The PDK used here is ASAP7 with modified .lib files: the timing, capacitance and power values were changed, while the .lef, .gds and wire RC files are unchanged. All results below are for the modified .lib, and differ from what the original PDK gives.

## src/rtl/ps2_pkg.sv

```systemverilog
// Shared definitions for the PS/2 receive path: frame layout, FSM states and
// default timing constants.
package ps2_pkg;

  typedef enum logic [1:0] {
    IDLE,
    DATA,
    PARITY,
    STOP
  } ps2_state_e;

  localparam int PS2_FRAME_BITS         = 11;
  localparam int PS2_DATA_BITS          = PS2_FRAME_BITS - 3;  // minus start, parity, stop
  localparam int DEFAULT_FILTER_LEN     = 8;
  localparam int DEFAULT_TIMEOUT_CYCLES = 48000;
  localparam int DEFAULT_FIFO_DEPTH     = 4;

endpackage

```

## src/rtl/sync_fifo.sv

```systemverilog
// Single-clock first-word-fall-through FIFO with a registered head word.
// A push while full is accepted only when a pop happens in the same cycle.
module sync_fifo #(
  parameter int WIDTH = 8,
  parameter int DEPTH = 4
) (
  input  logic                       clk,
  input  logic                       rst_n,
  input  logic                       push,
  input  logic [WIDTH-1:0]           push_data,
  input  logic                       pop,
  output logic [WIDTH-1:0]           pop_data,
  output logic                       full,
  output logic                       empty,
  output logic [$clog2(DEPTH):0]     count
);

  localparam int AW = $clog2(DEPTH);

  logic [WIDTH-1:0] mem [DEPTH];
  logic [AW-1:0]    wr_ptr_reg;
  logic [AW-1:0]    rd_ptr_reg;
  logic [AW-1:0]    rd_ptr_next;
  logic [AW:0]      count_reg;
  logic [AW:0]      count_next;
  logic [WIDTH-1:0] head_reg;
  logic             do_push;
  logic             do_pop;

  assign full     = (count_reg == (AW+1)'(DEPTH));
  assign empty    = (count_reg == '0);
  assign count    = count_reg;
  assign pop_data = head_reg;

  assign do_pop  = pop && !empty;
  assign do_push = push && (!full || do_pop);

  always_comb begin
    rd_ptr_next = do_pop ? rd_ptr_reg + AW'(1) : rd_ptr_reg;
    count_next  = count_reg;
    case ({do_push, do_pop})
      2'b10:   count_next = count_reg + (AW+1)'(1);
      2'b01:   count_next = count_reg - (AW+1)'(1);
      default: count_next = count_reg;
    endcase
  end

  always_ff @(posedge clk) begin
    if (do_push) mem[wr_ptr_reg] <= push_data;
  end

  // Head is the registered read of the next head slot; a word being written
  // into that very slot bypasses the array.
  always_ff @(posedge clk or negedge rst_n) begin
    if (!rst_n) begin
      wr_ptr_reg <= '0;
      rd_ptr_reg <= '0;
      count_reg  <= '0;
      head_reg   <= '0;
    end else begin
      if (do_push) wr_ptr_reg <= wr_ptr_reg + AW'(1);
      rd_ptr_reg <= rd_ptr_next;
      count_reg  <= count_next;
      if (count_next != '0)
        head_reg <= (do_push && (wr_ptr_reg == rd_ptr_next)) ? push_data : mem[rd_ptr_next];
    end
  end

endmodule

```

## src/rtl/ps2_scancode_rx.sv

```systemverilog
// PS/2 keyboard receiver: pin synchronisation, clock deglitching, frame
// checking and a small byte FIFO feeding a valid/ready symbol stream.
module ps2_scancode_rx
  import ps2_pkg::*;
#(
  parameter int FILTER_LEN     = DEFAULT_FILTER_LEN,
  parameter int TIMEOUT_CYCLES = DEFAULT_TIMEOUT_CYCLES,
  parameter int FIFO_DEPTH     = DEFAULT_FIFO_DEPTH
) (
  input  logic       clk48,
  input  logic       rst_n,
  input  logic       ps2_clk,
  input  logic       ps2_dat,
  output logic [7:0] sym_data,
  output logic       sym_valid,
  input  logic       sym_ready,
  output logic       err_frame,
  output logic       err_overflow,
  input  logic       err_clr
);

  localparam int FCW = $clog2(FILTER_LEN + 1);
  localparam int TW  = $clog2(TIMEOUT_CYCLES + 1);
  localparam int CW  = $clog2(FIFO_DEPTH) + 1;

  logic           clk_meta_reg, clk_sync_reg;
  logic           dat_meta_reg, dat_sync_reg;
  logic           filt_reg;
  logic [FCW-1:0] fcnt_reg;
  logic           filt_flip;
  logic           fall_edge;

  ps2_state_e     state_reg;
  logic [2:0]     bit_cnt_reg;
  logic [7:0]     shift_reg;
  logic           parity_reg;
  logic [TW-1:0]  to_cnt_reg;
  logic           err_frame_reg;
  logic           err_ovf_reg;

  logic           timeout_hit;
  logic           good_frame;
  logic           frame_err;
  logic           pop;
  logic           fifo_push;
  logic           ovf_drop;
  logic           fifo_full;
  logic           fifo_empty;
  logic [CW-1:0]  fifo_count;
  logic [7:0]     fifo_head;

  // Filtered clock flips on the FILTER_LEN-th consecutive disagreeing sample.
  assign filt_flip = (clk_sync_reg != filt_reg) && (fcnt_reg == FCW'(FILTER_LEN - 1));
  assign fall_edge = filt_flip && filt_reg;

  always_ff @(posedge clk48 or negedge rst_n) begin
    if (!rst_n) begin
      clk_meta_reg <= 1'b1;
      clk_sync_reg <= 1'b1;
      dat_meta_reg <= 1'b1;
      dat_sync_reg <= 1'b1;
      filt_reg     <= 1'b1;
      fcnt_reg     <= '0;
    end else begin
      clk_meta_reg <= ps2_clk;
      clk_sync_reg <= clk_meta_reg;
      dat_meta_reg <= ps2_dat;
      dat_sync_reg <= dat_meta_reg;
      if (clk_sync_reg == filt_reg) begin
        fcnt_reg <= '0;
      end else if (filt_flip) begin
        filt_reg <= clk_sync_reg;
        fcnt_reg <= '0;
      end else begin
        fcnt_reg <= fcnt_reg + FCW'(1);
      end
    end
  end

  assign timeout_hit = (state_reg != IDLE) && !fall_edge &&
                       (to_cnt_reg == TW'(TIMEOUT_CYCLES - 1));
  assign good_frame  = fall_edge && (state_reg == STOP) && dat_sync_reg &&
                       (^{shift_reg, parity_reg});
  assign frame_err   = timeout_hit ||
                       (fall_edge && (state_reg == IDLE) && dat_sync_reg) ||
                       (fall_edge && (state_reg == STOP) && !good_frame);

  assign pop       = sym_valid && sym_ready;
  assign fifo_push = good_frame && (!fifo_full || pop);
  assign ovf_drop  = good_frame && !pop && (fifo_count == CW'(FIFO_DEPTH));

  always_ff @(posedge clk48 or negedge rst_n) begin
    if (!rst_n) begin
      state_reg     <= IDLE;
      bit_cnt_reg   <= '0;
      shift_reg     <= '0;
      parity_reg    <= 1'b0;
      to_cnt_reg    <= '0;
      err_frame_reg <= 1'b0;
      err_ovf_reg   <= 1'b0;
    end else begin
      // A fresh error in the same cycle as err_clr keeps the flag set.
      if (frame_err)    err_frame_reg <= 1'b1;
      else if (err_clr) err_frame_reg <= 1'b0;
      if (ovf_drop)     err_ovf_reg   <= 1'b1;
      else if (err_clr) err_ovf_reg   <= 1'b0;

      if (state_reg == IDLE || fall_edge) to_cnt_reg <= '0;
      else                                to_cnt_reg <= to_cnt_reg + TW'(1);

      if (timeout_hit) begin
        state_reg <= IDLE;
      end else if (fall_edge) begin
        case (state_reg)
          IDLE: begin
            if (!dat_sync_reg) begin
              state_reg   <= DATA;
              bit_cnt_reg <= '0;
            end
          end
          DATA: begin
            shift_reg   <= {dat_sync_reg, shift_reg[7:1]};
            bit_cnt_reg <= bit_cnt_reg + 3'd1;
            if (bit_cnt_reg == 3'(PS2_DATA_BITS - 1)) state_reg <= PARITY;
          end
          PARITY: begin
            parity_reg <= dat_sync_reg;
            state_reg  <= STOP;
          end
          STOP:    state_reg <= IDLE;
          default: state_reg <= IDLE;
        endcase
      end
    end
  end

  sync_fifo #(
    .WIDTH (8),
    .DEPTH (FIFO_DEPTH)
  ) u_fifo (
    .clk       (clk48),
    .rst_n     (rst_n),
    .push      (fifo_push),
    .push_data (shift_reg),
    .pop       (pop),
    .pop_data  (fifo_head),
    .full      (fifo_full),
    .empty     (fifo_empty),
    .count     (fifo_count)
  );

  assign sym_data     = fifo_head;
  assign sym_valid    = !fifo_empty;
  assign err_frame    = err_frame_reg;
  assign err_overflow = err_ovf_reg;

endmodule

```

## config.mk

```make
export PLATFORM = asap7
export DESIGN_NAME = ps2_scancode_rx
export DESIGN_NICKNAME = d
export VERILOG_FILES = /design/src/rtl/ps2_pkg.sv /design/src/rtl/sync_fifo.sv /design/src/rtl/ps2_scancode_rx.sv
export SDC_FILE = /design/constraint.sdc
export NUM_CORES = 1
export LEC_CHECK = 0
export BUFFER_PORTS_ARGS = -buffer_cell BUFx2_ASAP7_75t_R
export CAP_MARGIN = 0
export CORE_ASPECT_RATIO = 0.75
export CORE_MARGIN = 1
export CORE_UTILIZATION = 64
export CORNER = TC
export CTS_CLUSTER_DIAMETER = 5
export DETAILED_ROUTE_END_ITERATION = 12
export PLACE_DENSITY = 0.84
export SLEW_MARGIN = 20
export SYNTH_ARGS = -nofsm -noshare
export SYNTH_HDL_FRONTEND = slang
export SYNTH_SLANG_ARGS = --single-unit
export TC_NLDM_LIB_FILES = /design/modified/asap7sc7p5t_AO_RVT_TT_nldm_211120.lib /design/modified/asap7sc7p5t_INVBUF_RVT_TT_nldm_220122.lib /design/modified/asap7sc7p5t_OA_RVT_TT_nldm_211120.lib /design/modified/asap7sc7p5t_SIMPLE_RVT_TT_nldm_211120.lib /design/modified/asap7sc7p5t_SEQ_RVT_TT_nldm_220123.lib
```

## constraint.sdc

```tcl
# times in ps, capacitances in fF
create_clock -name clk48 -period 650 [get_ports clk48]
set_input_delay 97.5 -clock clk48 [delete_from_list [all_inputs] [get_ports clk48]]
set_output_delay 97.5 -clock clk48 [all_outputs]
set_load 0.5 [all_outputs]
```

## asap7_excerpts/config.mk

```make
# Excerpt of asap7/config.mk
# The design's config.mk overrides what is set with ?=.
export DONT_USE_CELLS          = *x1p*_ASAP7* *xp*_ASAP7*
export DONT_USE_CELLS          += SDF* ICG*
export PLACE_DENSITY ?= 0.60
export MIN_ROUTING_LAYER       ?= M2
export MIN_CLK_ROUTING_LAYER   ?= M4
export MAX_ROUTING_LAYER       ?= M7
```

## asap7_excerpts/tech.lef

```lef
# Excerpt of asap7/lef/asap7_tech_1x_201209.lef
LAYER M1
  TYPE ROUTING ;
  DIRECTION VERTICAL ;
  PITCH 0.036 ;
  WIDTH 0.018 ;
END M1
LAYER M2
  TYPE ROUTING ;
  DIRECTION HORIZONTAL ;
  WIDTH 0.018 ;
  PITCH 0.045 0.036 ;
END M2
LAYER M3
  TYPE ROUTING ;
  DIRECTION VERTICAL ;
  PITCH 0.036 ;
  WIDTH 0.018 ;
END M3
LAYER M4
  TYPE ROUTING ;
  DIRECTION HORIZONTAL ;
  PITCH 0.048 ;
  WIDTH 0.024 ;
END M4
LAYER M5
  TYPE ROUTING ;
  DIRECTION VERTICAL ;
  PITCH 0.048 ;
  WIDTH 0.024 ;
END M5
LAYER M6
  TYPE ROUTING ;
  DIRECTION HORIZONTAL ;
  PITCH 0.064 ;
  WIDTH 0.032 ;
END M6
LAYER M7
  TYPE ROUTING ;
  DIRECTION VERTICAL ;
  PITCH 0.064 ;
  WIDTH 0.032 ;
  TYPE ROUTING ;
  DIRECTION VERTICAL ;
END M7
# Excerpt of asap7/lef/asap7sc7p5t_28_R_1x_220121a.lef
SITE asap7sc7p5t
  CLASS CORE ;
  SIZE 0.054 BY 0.270 ;
END asap7sc7p5t
```

## asap7_excerpts/setRC.tcl

```tcl
# Excerpt of asap7/setRC.tcl
# Resistance in kohm and capacitance in fF, per um of wire. Final timing uses extracted values instead.
set_layer_rc -layer M2 -resistance 4.62311E-02 -capacitance 1.84542E-01
set_layer_rc -layer M3 -resistance 3.63251E-02 -capacitance 1.53955E-01
set_layer_rc -layer M4 -resistance 2.03083E-02 -capacitance 1.89434E-01
set_layer_rc -layer M5 -resistance 1.93005E-02 -capacitance 1.71593E-01
set_layer_rc -layer M6 -resistance 1.18619E-02 -capacitance 1.76146E-01
set_layer_rc -layer M7 -resistance 1.25311E-02 -capacitance 1.47030E-01
set_wire_rc -signal -resistance 3.23151E-02 -capacitance 1.73323E-01
set_wire_rc -clock -resistance 5.13971E-02 -capacitance 1.44549E-01
```

## asap7_excerpts/modified/cells.lib

```liberty
/* modified .lib (not the original values) */
/* Excerpt of the modified library that the flow read. It holds, for a selection of cell families,
   the type with the most total area after synthesis (run 1). It also covers part of the worst setup
   path after synthesis (run 1). Delay tables are given for some arcs of that path, cut to the rows
   and columns near its slews and loads. Where several tables fit an arc's edges, the slowest sets
   its delay; tables that set no delay on this path are left out. The other tables are samples, cut
   to their first index points. Units and nominal conditions, the same in each file, are given once.
   Other cells, attributes and tables are omitted. */
/* /design/modified/asap7sc7p5t_AO_RVT_TT_nldm_211120.lib (modified) */
library (asap7sc7p5t_AO_RVT_TT_nldm_211120) {
  delay_model : table_lookup;
  capacitive_load_unit (1,ff);
  leakage_power_unit : "1pW";
  time_unit : "1ps";
  voltage_unit : "1V";
  nom_voltage : 0.7;
  lu_table_template (delay_template_7x7_x1) {
    variable_1 : input_net_transition;
    variable_2 : total_output_net_capacitance;
  }
  power_lut_template (power_template_7x7_x1) {
    variable_1 : input_transition_time;
    variable_2 : total_output_net_capacitance;
  }
  cell (AO21x2_ASAP7_75t_R) {
    area : 0.10206;
    pin (Y) {
      direction : output;
      function : "(A1 * A2) + (B)";
      timing () {
        related_pin : "A2";
        timing_sense : positive_unate;
        timing_type : combinational;
        cell_rise (delay_template_7x7_x1) {
          index_1 ("5, 10");
          index_2 ("1.44, 2.88");
          values ( \
            "13.5818, 16.0389", \
            "14.6414, 17.0934" \
          );
        }
      }
    }
    pin (A1) {
      direction : input;
      capacitance : 0.712114;
    }
    pin (A2) {
      direction : input;
      capacitance : 0.731904;
    }
    pin (B) {
      direction : input;
      capacitance : 0.732731;
    }
  }
  cell (AOI21x1_ASAP7_75t_R) {
    area : 0.11664;
    leakage_power () {
      value : 128.229;
    }
    pin (Y) {
      direction : output;
      function : "(!A1 * !B) + (!A2 * !B)";
      internal_power () {
        related_pin : "B";
        when : "(!A1 * !A2)";
        rise_power (power_template_7x7_x1) {
          index_1 ("5, 10");
          index_2 ("0.36, 0.72");
          values ( \
            "0.322144, 0.327157", \
            "0.314848, 0.321083" \
          );
        }
      }
    }
    pin (A1) {
      direction : input;
      capacitance : 1.42403;
    }
    pin (A2) {
      direction : input;
      capacitance : 1.23301;
    }
    pin (B) {
      direction : input;
      capacitance : 1.45199;
    }
  }
}
/* /design/modified/asap7sc7p5t_INVBUF_RVT_TT_nldm_220122.lib (modified) */
library (asap7sc7p5t_INVBUF_RVT_TT_nldm_211120) {
  lu_table_template (delay_template_7x7_x1) {
    variable_1 : input_net_transition;
    variable_2 : total_output_net_capacitance;
  }
  cell (BUFx12f_ASAP7_75t_R) {
    area : 0.26244;
    pin (Y) {
      direction : output;
      function : "A";
      timing () {
        related_pin : "A";
        timing_sense : positive_unate;
        timing_type : combinational;
        cell_fall (delay_template_7x7_x1) {
          index_1 ("10, 20");
          index_2 ("5.76, 11.52");
          values ( \
            "16.3093, 18.4395", \
            "19.4602, 21.5826" \
          );
        }
      }
    }
    pin (A) {
      direction : input;
      capacitance : 2.97546;
    }
  }
  cell (BUFx2_ASAP7_75t_R) {
    area : 0.0729;
    leakage_power () {
      value : 144.612;
    }
    pin (Y) {
      direction : output;
      function : "A";
    }
    pin (A) {
      direction : input;
      capacitance : 0.678534;
    }
  }
  cell (INVx1_ASAP7_75t_R) {
    area : 0.04374;
    leakage_power () {
      value : 101.294;
    }
    pin (Y) {
      direction : output;
      function : "!A";
    }
    pin (A) {
      direction : input;
      capacitance : 0.750113;
    }
  }
  cell (INVx2_ASAP7_75t_R) {
    area : 0.05832;
    pin (Y) {
      direction : output;
      function : "!A";
      timing () {
        related_pin : "A";
        timing_sense : negative_unate;
        timing_type : combinational;
        cell_rise (delay_template_7x7_x1) {
          index_1 ("5, 10, 20, 40");
          index_2 ("5.76, 11.52, 23.04");
          values ( \
            "9.57896, 16.7318, 31.0682", \
            "10.6727, 17.8742, 32.186", \
            "13.0917, 20.2311, 34.5073", \
            "17.5211, 24.9481, 39.173" \
          );
        }
      }
    }
    pin (A) {
      direction : input;
      capacitance : 1.4433;
    }
  }
}
/* /design/modified/asap7sc7p5t_OA_RVT_TT_nldm_211120.lib (modified) */
library (asap7sc7p5t_OA_RVT_TT_nldm_211120) {
  lu_table_template (delay_template_7x7_x1) {
    variable_1 : input_net_transition;
    variable_2 : total_output_net_capacitance;
  }
  cell (OA211x2_ASAP7_75t_R) {
    area : 0.11664;
    leakage_power () {
      value : 277.281;
    }
    pin (Y) {
      direction : output;
      function : "(A1 * B * C) + (A2 * B * C)";
      timing () {
        related_pin : "A1";
        timing_sense : positive_unate;
        timing_type : combinational;
        cell_rise (delay_template_7x7_x1) {
          index_1 ("5, 10, 20");
          index_2 ("1.44, 2.88");
          values ( \
            "16.411, 19.0227", \
            "17.29, 19.905", \
            "19.2207, 21.8263" \
          );
        }
      }
    }
    pin (A1) {
      direction : input;
      capacitance : 0.468568;
    }
    pin (A2) {
      direction : input;
      capacitance : 0.496232;
    }
    pin (B) {
      direction : input;
      capacitance : 0.37806;
    }
    pin (C) {
      direction : input;
      capacitance : 0.388276;
    }
  }
}
/* /design/modified/asap7sc7p5t_SIMPLE_RVT_TT_nldm_211120.lib (modified) */
library (asap7sc7p5t_SIMPLE_RVT_TT_nldm_211120) {
  lu_table_template (delay_template_7x7_x1) {
    variable_1 : input_net_transition;
    variable_2 : total_output_net_capacitance;
  }
  power_lut_template (power_template_7x7_x1) {
    variable_1 : input_transition_time;
    variable_2 : total_output_net_capacitance;
  }
  cell (AND3x1_ASAP7_75t_R) {
    area : 0.08748;
    leakage_power () {
      value : 148.117;
    }
    pin (Y) {
      direction : output;
      function : "(A * B * C)";
      timing () {
        related_pin : "A";
        timing_sense : positive_unate;
        timing_type : combinational;
        cell_rise (delay_template_7x7_x1) {
          index_1 ("5, 10, 20");
          index_2 ("0.72, 1.44");
          values ( \
            "12.0468, 14.1271", \
            "12.7595, 14.8658", \
            "14.3358, 16.3816" \
          );
        }
      }
      internal_power () {
        related_pin : "C";
        rise_power (power_template_7x7_x1) {
          index_1 ("5, 10, 20");
          index_2 ("0.72, 1.44, 2.88");
          values ( \
            "0.0701894, 0.0732511, 0.076542", \
            "0.0678812, 0.0708027, 0.0741133", \
            "0.0644785, 0.0671291, 0.0687736" \
          );
        }
      }
    }
    pin (A) {
      direction : input;
      capacitance : 0.642833;
    }
    pin (B) {
      direction : input;
      capacitance : 0.602786;
    }
    pin (C) {
      direction : input;
      capacitance : 0.601996;
    }
  }
  cell (NAND2x1_ASAP7_75t_R) {
    area : 0.08748;
    leakage_power () {
      value : 100.359;
    }
    pin (Y) {
      direction : output;
      function : "(!A) + (!B)";
      timing () {
        related_pin : "A";
        timing_sense : negative_unate;
        timing_type : combinational;
        cell_rise (delay_template_7x7_x1) {
          index_1 ("10, 20");
          index_2 ("0.72, 1.44, 2.88");
          values ( \
            "7.2555, 9.0924, 12.5497", \
            "9.45042, 11.2527, 14.7529" \
          );
        }
      }
    }
    pin (A) {
      direction : input;
      capacitance : 1.17832;
    }
    pin (B) {
      direction : input;
      capacitance : 1.17849;
    }
  }
  cell (NOR2x1_ASAP7_75t_R) {
    area : 0.08748;
    leakage_power () {
      value : 86.1659;
    }
    pin (Y) {
      direction : output;
      function : "(!A * !B)";
      timing () {
        related_pin : "B";
        timing_sense : negative_unate;
        timing_type : combinational;
        cell_rise (delay_template_7x7_x1) {
          index_1 ("5, 10");
          index_2 ("0.72, 1.44");
          values ( \
            "4.76756, 6.47448", \
            "5.6338, 7.38305" \
          );
        }
      }
    }
    pin (A) {
      direction : input;
      capacitance : 1.1816;
    }
    pin (B) {
      direction : input;
      capacitance : 1.20027;
    }
  }
  cell (OR3x1_ASAP7_75t_R) {
    area : 0.08748;
    leakage_power () {
      value : 125.459;
    }
    pin (Y) {
      direction : output;
      function : "(A) + (B) + (C)";
    }
    pin (A) {
      direction : input;
      capacitance : 0.591509;
    }
    pin (B) {
      direction : input;
      capacitance : 0.553062;
    }
    pin (C) {
      direction : input;
      capacitance : 0.553348;
    }
  }
  cell (OR5x1_ASAP7_75t_R) {
    area : 0.11664;
    pin (Y) {
      direction : output;
      function : "(A) + (B) + (C) + (D) + (E)";
      timing () {
        related_pin : "D";
        timing_sense : positive_unate;
        timing_type : combinational;
        cell_fall (delay_template_7x7_x1) {
          index_1 ("10, 20");
          index_2 ("1.44, 2.88, 5.76");
          values ( \
            "28.7107, 32.8454, 39.6147", \
            "29.8524, 34.0014, 40.7604" \
          );
        }
      }
    }
    pin (A) {
      direction : input;
      capacitance : 0.516661;
    }
    pin (B) {
      direction : input;
      capacitance : 0.469667;
    }
    pin (C) {
      direction : input;
      capacitance : 0.468006;
    }
    pin (D) {
      direction : input;
      capacitance : 0.468636;
    }
    pin (E) {
      direction : input;
      capacitance : 0.505944;
    }
  }
  cell (TIEHIx1_ASAP7_75t_R) {
    area : 0.04374;
    leakage_power () {
      value : 1.12235;
    }
    pin (H) {
      direction : output;
      function : "1";
    }
  }
  cell (XNOR2x1_ASAP7_75t_R) {
    area : 0.17496;
    pin (Y) {
      direction : output;
      function : "(A * B) + (!A * !B)";
      timing () {
        related_pin : "B";
        timing_sense : negative_unate;
        timing_type : combinational;
        when : "!A";
        cell_fall (delay_template_7x7_x1) {
          index_1 ("20, 40, 80");
          index_2 ("0.72, 1.44");
          values ( \
            "9.88102, 12.0466", \
            "12.2844, 14.8467", \
            "15.5157, 18.923" \
          );
        }
      }
    }
    pin (A) {
      direction : input;
      capacitance : 1.89945;
    }
    pin (B) {
      direction : input;
      capacitance : 1.89544;
    }
  }
  cell (XOR2x2_ASAP7_75t_R) {
    area : 0.16038;
    leakage_power () {
      value : 301.512;
    }
    pin (Y) {
      direction : output;
      function : "(A * !B) + (!A * B)";
    }
    pin (A) {
      direction : input;
      capacitance : 1.15105;
    }
    pin (B) {
      direction : input;
      capacitance : 1.21504;
    }
  }
}
/* /design/modified/asap7sc7p5t_SEQ_RVT_TT_nldm_220123.lib (modified) */
library (asap7sc7p5t_SEQ_RVT_TT_nldm_220123) {
  lu_table_template (delay_template_7x7) {
    variable_1 : input_net_transition;
    variable_2 : total_output_net_capacitance;
  }
  power_lut_template (passive_power_template_7x1) {
    variable_1 : input_transition_time;
  }
  cell (DFFASRHQNx1_ASAP7_75t_R) {
    area : 0.37908;
    leakage_power () {
      value : 525.17;
    }
    pin (QN) {
      direction : output;
      function : "IQN";
      timing () {
        related_pin : "CLK";
        timing_sense : non_unate;
        timing_type : rising_edge;
        cell_rise (delay_template_7x7) {
          index_1 ("5, 10");
          index_2 ("0.72, 1.44");
          values ( \
            "43.5931, 48.0017", \
            "45.0591, 49.4663" \
          );
        }
      }
    }
    pin (CLK) {
      direction : input;
      capacitance : 0.536963;
      internal_power () {
        when : "(!D * !RESETN * !SETN * !QN)";
        rise_power (passive_power_template_7x1) {
          index_1 ("5, 10");
          values ( \
            "0.19492, 0.192799" \
          );
        }
      }
    }
    pin (D) {
      direction : input;
      capacitance : 0.651548;
    }
    pin (RESETN) {
      direction : input;
      capacitance : 0.858156;
    }
    pin (SETN) {
      direction : input;
      capacitance : 1.25216;
    }
    ff (IQN,IQNN) {
      clear : "!SETN";
      clocked_on : "CLK";
      next_state : "!D";
      preset : "!RESETN";
    }
  }
}
```

(results with the modified .lib)
# Cells and area after synthesis (run 1), for the excerpt's cell types
# synth_cells_by_type
cell	count	area_um2
DFFASRHQNx1	56	21.228
AOI21x1	33	3.849
AND3x1	40	3.499
NAND2x1	34	2.974
INVx1	50	2.187
NOR2x1	21	1.837
OR3x1	19	1.662
BUFx2	20	1.458
OA211x2	11	1.283
XOR2x2	8	1.283
XNOR2x1	7	1.225
AO21x2	8	0.816
BUFx12f	3	0.787
OR5x1	4	0.467
INVx2	1	0.058
TIEHIx1	1	0.044
types not in the excerpt (22)	161	22.468
all cells	477	67.126

# Worst setup path after synthesis (run 1), arc by arc
# OpenSTA, ideal clock, no wires.
# synth_path_start
kind	input -> register
port_arrival_ps	97.5
# synth_path_arcs
cell	arc	edges	input_transition_ps	fanout	load_fF	arc_delay_ps	t_out_ps
BUFx3	A to Y	fall to fall	0.0	10	7.29	20.4	117.9
NAND2x1	A to Y	fall to rise	18.7	2	1.89	12.1	130.0
XNOR2x2	B to Y	rise to fall	14.9	9	4.48	38.1	168.1
INVx2	A to Y	fall to rise	19.3	10	7.90	15.6	183.7
XNOR2x1	B to Y	rise to fall	23.5	1	0.47	9.5	193.2
OR5x1	D to Y	fall to fall	12.6	1	1.53	29.3	222.5
BUFx6f	A to Y	fall to fall	12.7	7	10.16	21.4	243.9
BUFx12f	A to Y	fall to fall	14.6	10	8.53	18.8	262.6
NOR2x1	B to Y	fall to rise	9.3	1	0.72	5.5	268.2
AO21x1	B to Y	rise to rise	6.9	1	0.73	9.7	277.8
AO21x2	A2 to Y	rise to rise	7.4	1	0.65	12.7	290.6
# synth_capture
arrival_ps	290.6
required_time_ps	634.4
slack_ps	343.8

(results with the modified .lib)
==> results summary, run 1 <==
The run finished with clean final reports. The area share of the leading cell type in the synthesized netlist came out at 31.6%. The total number of H-tree levels is 3. The initial detailed-routing violation count is 79. Counting the buffers created by CTS gives 9. From synthesis to final layout, the design area changed by 6.21%. STA classifies the critical path startpoint as a flip-flop.

The gate count after technology mapping came out at 477. The worst hold path belongs to the class in2reg. The remaining antenna violation count came out at 0.

The fraction of the yosys area taken by sequential cells came out at 45.5%. The data required time at the worst endpoint is 697 ps. The non-filler instance count after layout is 599. The die footprint is 150 um^2. The total placed cells including tap cells came out at 583. The count of cell types in the netlist is 38. The post-detailed-route via-to-cell ratio is 7.12.

Setup repair after global routing left no endpoint under its margin. The routed length on M4 came out at 122 um. After detailed routing, the average wire length per cell comes to 1.82 um. The per-instance average area after synthesis is 0.141 um^2. The clock root buffer is BUFx4_ASAP7_75t_R.

The overall routed net length is 1090 um. The initial utilization of the core area, before any placement, comes to 66.0%. The chip height is 10.9 um.

The iteration count of the initial detailed-routing pass came out at 3. The count of state elements after synthesis is 88. The count of buffers added on input and output ports is 16. The final clock skew came out at 5.73 ps. The count of buffer and inverter cells on the critical path is 0. After synthesis, the cell types taking the most area are DFFASRHQNx1_ASAP7_75t_R 32%, DFFHQNx1_ASAP7_75t_R 14%, AOI21x1_ASAP7_75t_R 5.7%, AND3x1_ASAP7_75t_R 5.2%, AND2x2_ASAP7_75t_R 4.7%. The CTS clock-pin slew for the worst setup and hold paths came out at 29 ps. The max-capacitance violation count came out at 0. Of all cell types, the one taking the most synthesized area is DFFASRHQNx1_ASAP7_75t_R. The placeable core region came out at 102 um^2.

The worst-margin pin slew came out at 147 ps. The final weighted congestion of routability-driven global placement came out at 0.535. The dominant register cell in the synthesized netlist is DFFASRHQNx1_ASAP7_75t_R. In the final layout, the share of cells above drive strength 1 is 23.6%. The first-pass GRT wire length is 1770 um.

The cell area power density is 5720 mW/mm^2. The clock period minus worst slack came out at 339 ps. The highest ir drop seen on vdd is 2.20 mV. The routed length on M3 is 552 um. The highest fanout seen on the critical path came out at 20. The number of placed I/O pins came out at 17.

The via count of the first global-routing pass is 3735. For this run, the slowest stage of the critical path takes 87 ps. The number of warning messages in the yosys log is 1.

The half-perimeter wire length after placement is 796 um. The number of rows created at floorplan is 32. The number of antenna diodes is 0. The overall global routing resource usage came out at 9.03%. The register with the most flip-flops in the layout has 32 of them.

In this run the static leakage power is 80.3 nW. The post-CTS repair timing setup buffer count is 0. The signal on the critical path passes through NAND3x1, AND3x1, XNOR2x2, XNOR2x2, OR5x1, NOR2x1, AO21x1, AO21x2. The mapped netlist covers 67.1 um^2. Measured against its own limit, the worst slew margin works out to 53.9%. The horizontal die dimension is 13.8 um.

The fraction of registers with async set/reset is 63.6%. The total negative setup slack is 0 ps. In this design, the critical path's most frequently occurring cell is XNOR2x2_ASAP7_75t_R. The later pin in the worst-skew pair is clocked with a latency of 62 ps. The slowest stage of the critical path is the DFFASRHQNx1_ASAP7_75t_R cell.

The pin count of the biggest net entering global routing came out at 30. No sink is reached through more buffers than the 2 on the longest clock path. The number of failing hold endpoints at the final stage is 0. The data arrival time of the critical path is 386 ps. The kind of cell with the highest combined delay along the critical path is simple AND/OR/NAND/NOR gates. The worst setup path category is reg2reg. The residual overflow from global routing came out at 0.

The sum of routed wire segments on M2 is 402 um. The endpoint kind of the worst setup timing path is a flip-flop. After layout, the worst path uses 52.2% of the clock period. The maximum achievable frequency came out at 2950 MHz. The quantity of hold-fixing buffers added after cts is 0.

TritonCTS built the clock tree. Setup violations remaining at the end of the flow were counted as 0. The post-cts repair resize count came out at 0.

Across all layers, the routed design uses 4266 vias. The total DRC errors in the routed layout is 0. The layout net count came out at 536. The tree built by TritonCTS fans out to 88 sinks. The number of max-slew violations in the final report is 0.
per-stage QoR:
stage	hold WS [ps]	total power [mW]	utilization (%)	setup slack (ps)	instance area, um^2
final	32.8	0.408	70.1	311	71.3
after global routing	27.9	0.422	70.1	301	71.3
after CTS	31.8	0.409	70.1	312	71.3
after detailed placement	38.4	0.308	68.4	299	69.6
after global placement	38.4	0.305	68.4	304	69.6
after floorplan	38.0	0.292	-	344	69.5
cell type report:
| type | instances | area [um^2] |
|---|---|---|
| clock buffer | 10 | 0.991 |
| clock inverter | 6 | 0.744 |
| fill | 503 | 30.4 |
| inverter | 51 | 2.25 |
| multi-input combinational | 307 | 31.2 |
| sequential | 88 | 30.6 |
| tap | 64 | 1.87 |
| tie | 56 | 2.45 |
| timing repair buffer | 17 | 1.25 |
report_power, final:
| group | internal (mW) | switching [mW] |
|---|---|---|
| Sequential | 0.107 | 0.0214 |
| Clock | 0.0369 | 0.0660 |
| Combinational | 0.0940 | 0.0821 |
| Total | 0.238 | 0.170 |
final timing paths:
path                                 startpoint  cells past startpoint            endpoint  slack, ps
worst max-delay path            u_fifo.count[1]                      8  u_fifo.pop_data[0]        311
worst min-delay path                    ps2_clk                      1        clk_meta_reg         33
worst max register to register  u_fifo.count[1]                      8  u_fifo.pop_data[0]        311
worst min register to register     dat_meta_reg                      1        dat_sync_reg         37
max in group asynchronous                 rst_n                      2        shift_reg[2]        495
min in group asynchronous                 rst_n                      1        state_reg[0]         58
metal layers:
metal / vias to the layer above / global-route usage (%) / part of all wire, %
M1: 1623 / - / -
M2: 2358 / 22.1 / 37
M3: 265 / 17.7 / 51
M4: 20 / 2.49 / 11
M5: 0 / 1.92 / 1.3
M6: 0 / 0 / 0
M7: - / 0 / 0
cells by family (layout without fill, tap and decap cells):
logic type / count (synthesis) / in the layout / synth area share [%]
simple gates: 178 / 178 / 24.0
buf+inv: 81 / 84 / 7.95
compound gates: 107 / 107 / 17.0
flops: 88 / 88 / 45.5
other cells: 1 / 56 / 0.0652
xor+xnor: 22 / 22 / 5.41
placed cells by master (no fill, tap or decap), types with 17 or more instances in the layout:
cell / synthesis / routed
AND3x1_ASAP7_75t_R: 40 / 40
DFFASRHQNx1_ASAP7_75t_R: 56 / 56
BUFx2_ASAP7_75t_R: 20 / 17
INVx1_ASAP7_75t_R: 50 / 50
OR3x1_ASAP7_75t_R: 19 / 19
DFFHQNx1_ASAP7_75t_R: 32 / 32
NOR2x1_ASAP7_75t_R: 21 / 21
AOI21x1_ASAP7_75t_R: 33 / 33
NAND2x1_ASAP7_75t_R: 34 / 34
TIEHIx1_ASAP7_75t_R: 1 / 56
AO21x1_ASAP7_75t_R: 32 / 32
AND2x2_ASAP7_75t_R: 36 / 36
Yosys cell counts (3+ instances only):
cell	n
DFFASRHQNx1_ASAP7_75t_R	56
INVx1_ASAP7_75t_R	50
AND3x1_ASAP7_75t_R	40
AND2x2_ASAP7_75t_R	36
NAND2x1_ASAP7_75t_R	34
AOI21x1_ASAP7_75t_R	33
AO21x1_ASAP7_75t_R	32
DFFHQNx1_ASAP7_75t_R	32
NOR2x1_ASAP7_75t_R	21
BUFx2_ASAP7_75t_R	20
OR3x1_ASAP7_75t_R	19
OA21x2_ASAP7_75t_R	12
OA211x2_ASAP7_75t_R	11
AO21x2_ASAP7_75t_R	8
OR4x1_ASAP7_75t_R	8
XOR2x2_ASAP7_75t_R	8
OR2x2_ASAP7_75t_R	7
XNOR2x1_ASAP7_75t_R	7
XNOR2x2_ASAP7_75t_R	7
OAI21x1_ASAP7_75t_R	5
AND4x1_ASAP7_75t_R	4
BUFx6f_ASAP7_75t_R	4
OR5x1_ASAP7_75t_R	4
BUFx12f_ASAP7_75t_R	3
BUFx3_ASAP7_75t_R	3
(Power assumes the default switching activity.)
==> run 2: changes to the inputs <==
Settings changed: CORE_UTILIZATION 64 to 62, PLACE_DENSITY 0.84 to 0.82.
Clock period 650 ps to 355 ps, I/O delays scaled along.
(results with the modified .lib)
==> results summary, run 2 (synthesized netlist as in run 1, its figures left out) <==
The effective utilization at floorplan is 62.8% (-3.2 points). The part of the cycle the worst path needs came out at 82.0% (+30 points). The chip height is 11.0 um (+1.3%). The post-detailed-route via-to-cell ratio came out at 6.88 (-3.3%). The classification of the worst-slack hold path is in2reg. The multi-input gate area in the final layout is 31.2 um^2 (unchanged). The stage delay of the slowest cell on the critical path came out at 69 ps (-19 ps). The worst reg-to-reg path cell count is 9 (+1). The slack of the critical path came out at 63.7 ps (-247 ps). The worst setup path is of the reg2reg kind. The cell area power density was 10800 mW/mm^2 (+89%). The number of flip-flops under the largest register name came out at 32 (unchanged).

The routed length on M3 came to 516 um (-6.5%). Walking the worst path, the cells encountered are NAND3x1, NAND2x1, XNOR2x2, INVx2, XNOR2x1, OR5x1, NOR2x1, AO21x1, AO21x2. The number of sinks on the clock net came out at 88 (unchanged).

The placeable core region is 107 um^2 (+5.0%). The routed wirelength normalized by instance count came out at 1.77 um (-3.1%). The die footprint is 154 um^2 (+2.7%). The horizontal die dimension is 14.0 um (+1.4%). The via count is 4227 (-0.91%). The half-perimeter wire length after placement is 802 um (+0.79%). The number of buffers on the longest clock path came out at 2 (unchanged).

The final clock skew is 4.71 ps (-1.02 ps). The sum of routed wire segments on M2 was 410 um (+2.0%). The CTS clock-pin slew for the worst setup and hold paths is 24 ps (-5 ps). The final setup violation count came out at 0 (unchanged).

The standby leakage power is 82.3 nW (+2.5%). In the layout the commonest cells are 56 x DFFASRHQNx1_ASAP7_75t_R, 56 x TIEHIx1_ASAP7_75t_R, 50 x INVx1_ASAP7_75t_R, 40 x AND3x1_ASAP7_75t_R, 36 x AND2x2_ASAP7_75t_R. The number of CTS-inserted buffers is 9 (unchanged).

The total negative setup slack is 0 ps (unchanged). Setup repair after global routing left no endpoint under its margin. The data required time at the worst endpoint came to 401 ps (-296 ps).

The pin count of the biggest net entering global routing came out at 34 (+13%). The placed instance area is 70.6 um^2 (+1.5%). The number of input and output port buffers inserted is 16 (unchanged). The first-pass GRT wire length is 1820 um (+2.8%). The maximum achievable frequency came out at 3430 MHz (+17%). The critical path ends at u_fifo.pop_data[5]. The largest individual stage delay along the critical path comes from the cell DFFASRHQNx1_ASAP7_75t_R. The residual overflow from global routing is 0 (unchanged).

The endpoint identified for the worst register-to-register timing path is u_fifo.pop_data[5]. The routed length on M4 is 134 um (+9.8%). The source-to-sink clock delay at the later pin of the worst-skew pair is 62 ps (about the same). The highest ir drop seen on vdd is 4.10 mV (+86%). The total power after layout came out at 0.781 mW (+92%). The number of failing hold endpoints at the final stage is 0 (unchanged). The cell type group with the largest total delay on the critical path is simple AND/OR/NAND/NOR gates. The data arrival time of the critical path is 338 ps (-49 ps). The clock period minus worst slack came out at 291 ps (-48.1 ps). The overall routed net length came out at 1090 um (-0.64%). The critical path depth in cells is 9 (+1).

The total DRC errors in the routed layout is 0 (unchanged). The post-cts repair resize count came out at 0 (unchanged). The footprint of the flip-flops and latches is 30.6 um^2 (unchanged). The worst slack at placement came out at 72.0 ps (-227 ps). The endpoint kind of the worst setup timing path is a flip-flop. The highest fanout seen on the critical path is 16 (-20%). The worst-margin pin slew is 157 ps (+9.75 ps). The number of max-slew violations in the final report is 0 (unchanged).

The fraction of layout cells with a size suffix above 1 came out at 25.4% (+1.8 points). The final weighted congestion of routability-driven global placement was 0.536 (+0.28%). The layout overhead on the synthesized area came out at 7.99%. TritonCTS built the clock tree. The number of fill cells came out at 530 (+5.4%). The final cell utilization of the core is 67.9% (-2.2 points). The final design instance area without fill was 72.5 um^2 (+1.7%). The cell sitting at the root of the clock tree is a BUFx4_ASAP7_75t_R.

The iteration count of the initial detailed-routing pass was 3 (unchanged). The number of rows created at floorplan came out at 33 (+3.1%). The via count of the first global-routing pass is 3889 (+4.1%). The source of the critical timing path is u_fifo.count[2].

The number of placed I/O pins is 17 (unchanged). In this run the critical register-to-register path is launched from u_fifo.count[2]. The relative slew slack is 50.9% (-3.0 points). The nature of the critical path startpoint is a flip-flop.

The register-to-register path setup slack came to 64 ps (-247 ps). The overall global routing resource usage is 9.18% (+0.15 points). The count of buffer and inverter cells on the critical path came out at 1 (+1).

The max-capacitance violation count came out at 0 (unchanged). The layout net count came to 549 (+2.4%). The initial detailed-routing violation count came to 117 (+48%). The number of antenna diodes is 0 (unchanged). The total number of H-tree levels is 3 (unchanged). The remaining antenna violation count was 0 (unchanged). The run finished with clean final reports.
run 2: cell count changes in the layout (fill, tap and decap cells not counted), moves of 2 or more:
cell,previous run,this run
BUFx3_ASAP7_75t_R,1,12
INVx3_ASAP7_75t_R,3,0
BUFx8_ASAP7_75t_R,0,2
BUFx2_ASAP7_75t_R,17,20
run 2: layout make-up:
class | instances | area share (%)
Multi-Input combinational cell | 307 | 43.0
Sequential cell | 88 | 42.2
Tie cell | 56 | 3.38
Timing Repair Buffer | 30 | 3.26
Inverter | 51 | 3.10
Tap cell | 66 | 2.65
Clock buffer | 15 | 2.31
Clock inverter | 1 | 0.121
run 2: worst min path at each step:
stage | cells past startpoint | from | slack, ps | endpoint
finish | 2 | ps2_clk | 6 | clk_meta_reg
global route | 2 | ps2_clk | 1 | clk_meta_reg
CTS | 2 | ps2_clk | 4 | clk_meta_reg
detailed placement | 1 | clk_meta_reg | 38 | clk_sync_reg
global placement | 1 | clk_meta_reg | 38 | clk_sync_reg
floorplan | 0 | rst_n | 31 | clk_meta_reg
run 2: power by group:
part / internal [mW] / switching, mW
Combinational: 0.184 / 0.175
Clock: 0.101 / 0.106
Sequential: 0.196 / 0.0197
Total: 0.481 / 0.301
run 2: metrics by stage:
step / cells / hold slack [ps]
after floorplan: 532 / 30.6
after global routing: 614 / 1.15
final: 614 / 6.21
after CTS: 614 / 4.27
after detailed placement: 596 / 38.4
after global placement: 596 / 38.4
run 2: per-layer routing:
| metal | share of wire (%) | up-vias | GRT usage [%] |
|---|---|---|---|
| M1 | - | 1647 | - |
| M2 | 38 | 2313 | 22.4 |
| M3 | 48 | 238 | 17.1 |
| M4 | 12 | 29 | 3.50 |
| M5 | 2.1 | 0 | 2.33 |
| M6 | 0 | 0 | 0 |
| M7 | 0 | - | 0 |
run 2: what timing repair did:
action,4_1_cts,5_1_grt
setup buffers,0,0
hold buffers,2,0
endpoints found under the hold margin,2,0
==> run 3: changes to the inputs <==
Clock period 355 ps to 287 ps, I/O delays scaled along.
(results with the modified .lib)
==> results summary, run 3 (synthesized netlist as in run 1, its figures left out) <==
The run finished with clean final reports. The half-perimeter wire length after placement is 812 um (+1.3%). The chip height came out at 11.0 um (unchanged). The number of placed I/O pins came out at 17 (unchanged). In this design, the critical path's most frequently occurring cell is XNOR2x1_ASAP7_75t_R.

The cell area power density is 13500 mW/mm^2 (+25%). The overall routed net length is 1110 um (+2.7%). The number of flip-flops under the largest register name was 32 (unchanged). The number of failing hold endpoints at the final stage was 0 (unchanged). The total placed cells including tap cells was 606 (+1.7%).

The count of cells along the worst hold path came out at 3 (+1). The initial detailed-routing violation count came out at 104 (-11%). CTS placed an instance of BUFx4_ASAP7_75t_R at the clock tree root.

The number of rows created at floorplan was 33 (unchanged). The number of antenna diodes is 0 (unchanged). The worst reg-to-reg path cell count is 8 (-1). The top cell types in the final layout, fill and taps aside, are 56 x DFFASRHQNx1_ASAP7_75t_R, 56 x TIEHIx1_ASAP7_75t_R, 50 x INVx1_ASAP7_75t_R, 40 x AND3x1_ASAP7_75t_R, 36 x AND2x2_ASAP7_75t_R. The clock network power share came out at 26.9% (+0.4 points). The number of input and output port buffers inserted is 16 (unchanged). The number of CTS-inserted buffers came to 9 (unchanged). The final weighted congestion of routability-driven global placement is 0.523 (-2.6%). The maximum achievable frequency is 3600 MHz (+4.7%). Traced cell by cell, the critical path runs through XNOR2x1, XNOR2x1, XOR2x2, XNOR2x1, AND5x1, OR3x1, AND3x1, AO21x2. The relative slew slack came out at 50.9% (+0.054 points).

The layout net count is 562 (+2.4%). The share of power burned in registers is 26.3% (-1.3 points). The highest fanout seen on the critical path came out at 10 (-6). STA classifies the critical path endpoint as a flip-flop.

The highest ir drop seen on vdd is 5.65 mV (+38%). The endpoint of the worst hold-timing path is clk_meta_reg. The standby leakage power came out at 84.7 nW (+2.9%).

The global-route track usage on M4 is 3.73% (+0.23 points). The total number of H-tree levels was 3 (unchanged). The placeable core region is 107 um^2 (unchanged). The routed length on M4 came out at 127 um (-5.2%). The iteration count of the initial detailed-routing pass came to 4 (+1).

The via count came out at 4335 (+2.6%). The number of sinks on the clock net was 88 (unchanged). The internal power is 0.614 mW (+28%). The critical path depth in cells is 8 (-1). The net switching fraction of the power is 38.3% (-0.14 points).

The residual overflow from global routing came out at 0 (unchanged). The post-detailed-route via-to-cell ratio is 6.92 (+0.59%). STA classifies the critical path startpoint as a flip-flop. The endpoint identified for the worst register-to-register timing path is u_fifo.pop_data[5]. Among cell families on the critical path, the largest total delay comes from XOR/XNOR gates. The CTS clock-pin slew for the worst setup and hold paths came to 29 ps (+5 ps).

The net load switching power came out at 0.382 mW (+27%). The pin count of the biggest net entering global routing was 33 (-2.9%). In this run the most critical hold path is launched from ps2_clk. The horizontal die dimension came out at 14.0 um (unchanged). The M3 track demand over resource in global routing came to 18.1% (+1.1 points).

The startpoint identified for the worst register-to-register timing path is shift_reg[4]. The fraction of layout cells with a size suffix above 1 came out at 27.1% (+1.8 points). The part of the power in combinational logic was 46.8% (+0.9 points).

The min-delay analysis places its worst path in the category in2reg. The highest-delay cell along the critical path is DFFASRHQNx1_ASAP7_75t_R. The data arrival time of the critical path is 325 ps (-13 ps).

The area growth from synthesis to layout is 9.71%. The register-to-register path setup slack is 9 ps (-55 ps). The number of max-slew violations in the final report was 0 (unchanged). The slack of the critical path is 8.89 ps (-54.8 ps). The routed wirelength normalized by instance count is 1.78 um (+0.70%). The number of fill cells came out at 558 (+5.3%). The max-capacitance violation count came out at 0 (unchanged). The critical path is of the reg2reg type. The via count of the first global-routing pass came out at 3971 (+2.1%). The effective utilization at floorplan is 62.8% (unchanged). The final clock skew is 6.23 ps (+1.52 ps).

The clock period minus worst slack is 278 ps (-13.2 ps). The total DRC errors in the routed layout is 0 (unchanged). The die footprint came out at 154 um^2 (unchanged). The total negative setup slack came out at 0 ps (unchanged).

The non-filler instance count after layout is 626 (+2.0%). TritonCTS built the clock tree. The source-to-sink clock delay at the later pin of the worst-skew pair came out at 63 ps (+2 ps). The routed length on M3 came out at 547 um (+6.0%). The worst-margin pin slew is 157 ps (-0.172 ps). The part of the cycle the worst path needs came out at 96.9% (+15 points). The stage delay of the slowest cell on the critical path was 63 ps (-6 ps).

The sum of routed wire segments on M2 was 426 um (+3.9%). The number of buffers on the longest clock path is 2 (unchanged). The final setup violation count is 0 (unchanged).

The first-pass GRT wire length is 1860 um (+2.3%). The count of buffer and inverter cells on the critical path came out at 0 (-1). Setup repair after global routing left no endpoint under its margin. In this run the most used layer during global routing was M2. The M2 demand-to-capacity share in global routing is 22.9% (+0.58 points).

The remaining antenna violation count came out at 0 (unchanged). The data required time at the worst endpoint came to 334 ps (-68 ps). The worst slack at placement is 14.8 ps (-57.2 ps). The overall global routing resource usage is 9.42% (+0.24 points).
-- run 3: worst min-delay path: stages --
cell	delay (ps)
BUFx2_ASAP7_75t_R	13
BUFx2_ASAP7_75t_R	15
BUFx2_ASAP7_75t_R	15
-- run 3: power by group through the flow --
| stage | registers, mW | clock network (mW) | logic [mW] |
|---|---|---|---|
| 6_report | 0.261 | 0.268 | 0.466 |
| 3_5_place_dp | 0.269 | 0 | 0.463 |
| 5_1_grt | 0.263 | 0.280 | 0.485 |
| 2_1_floorplan | 0.271 | 0 | 0.389 |
| 4_1_cts | 0.262 | 0.269 | 0.466 |
| 3_3_place_gp | 0.269 | 0 | 0.460 |
-- run 3: worst max-delay path by stage --
stage | slack (ps) | from | to
floorplan | 2 | shift_reg[4] | u_fifo.pop_data[5]
global placement | 19 | shift_reg[4] | u_fifo.pop_data[1]
detailed placement | 15 | shift_reg[4] | u_fifo.pop_data[4]
CTS | 8 | shift_reg[4] | u_fifo.pop_data[5]
global route | 3 | shift_reg[4] | u_fifo.pop_data[5]
finish | 9 | shift_reg[4] | u_fifo.pop_data[5]
-- run 3: repair_timing --
item,4_1_cts,5_1_grt
endpoints found under the hold margin,4,0
setup buffers,0,0
hold buffers,5,0
endpoints found under the setup margin,0,1
gates resized for setup,0,1
-- run 3: final cells by class --
| type | instances | area [um^2] | area share [%] |
|---|---|---|---|
| clock buffer | 14 | 1.72 | 2.34 |
| tie | 56 | 2.45 | 3.33 |
| multi-input combinational | 307 | 31.2 | 42.4 |
| timing repair buffer | 43 | 3.46 | 4.69 |
| sequential | 88 | 30.6 | 41.5 |
| tap | 66 | 1.92 | 2.61 |
| clock inverter | 1 | 0.0875 | 0.119 |
| inverter | 51 | 2.25 | 3.05 |
-- run 3: routing by layer --
metal  part of all wire (%)  vias to the layer above
M7                        0                        -
M6                        0                        0
M5                      1.2                        0
M4                       11                       15
M3                       49                      258
M2                       38                     2390
M1                        -                     1672
-- run 3: through the flow --
stage	util, %	cell area (um^2)	power, mW	hold slack, ps
2_1_floorplan	-	69.5	0.660	20.4
3_3_place_gp	66.9	71.5	0.729	38.7
3_5_place_dp	66.9	71.5	0.732	38.9
4_1_cts	68.9	73.6	0.997	8.94
5_1_grt	68.9	73.6	1.03	5.83
6_report	68.9	73.6	0.996	8.09
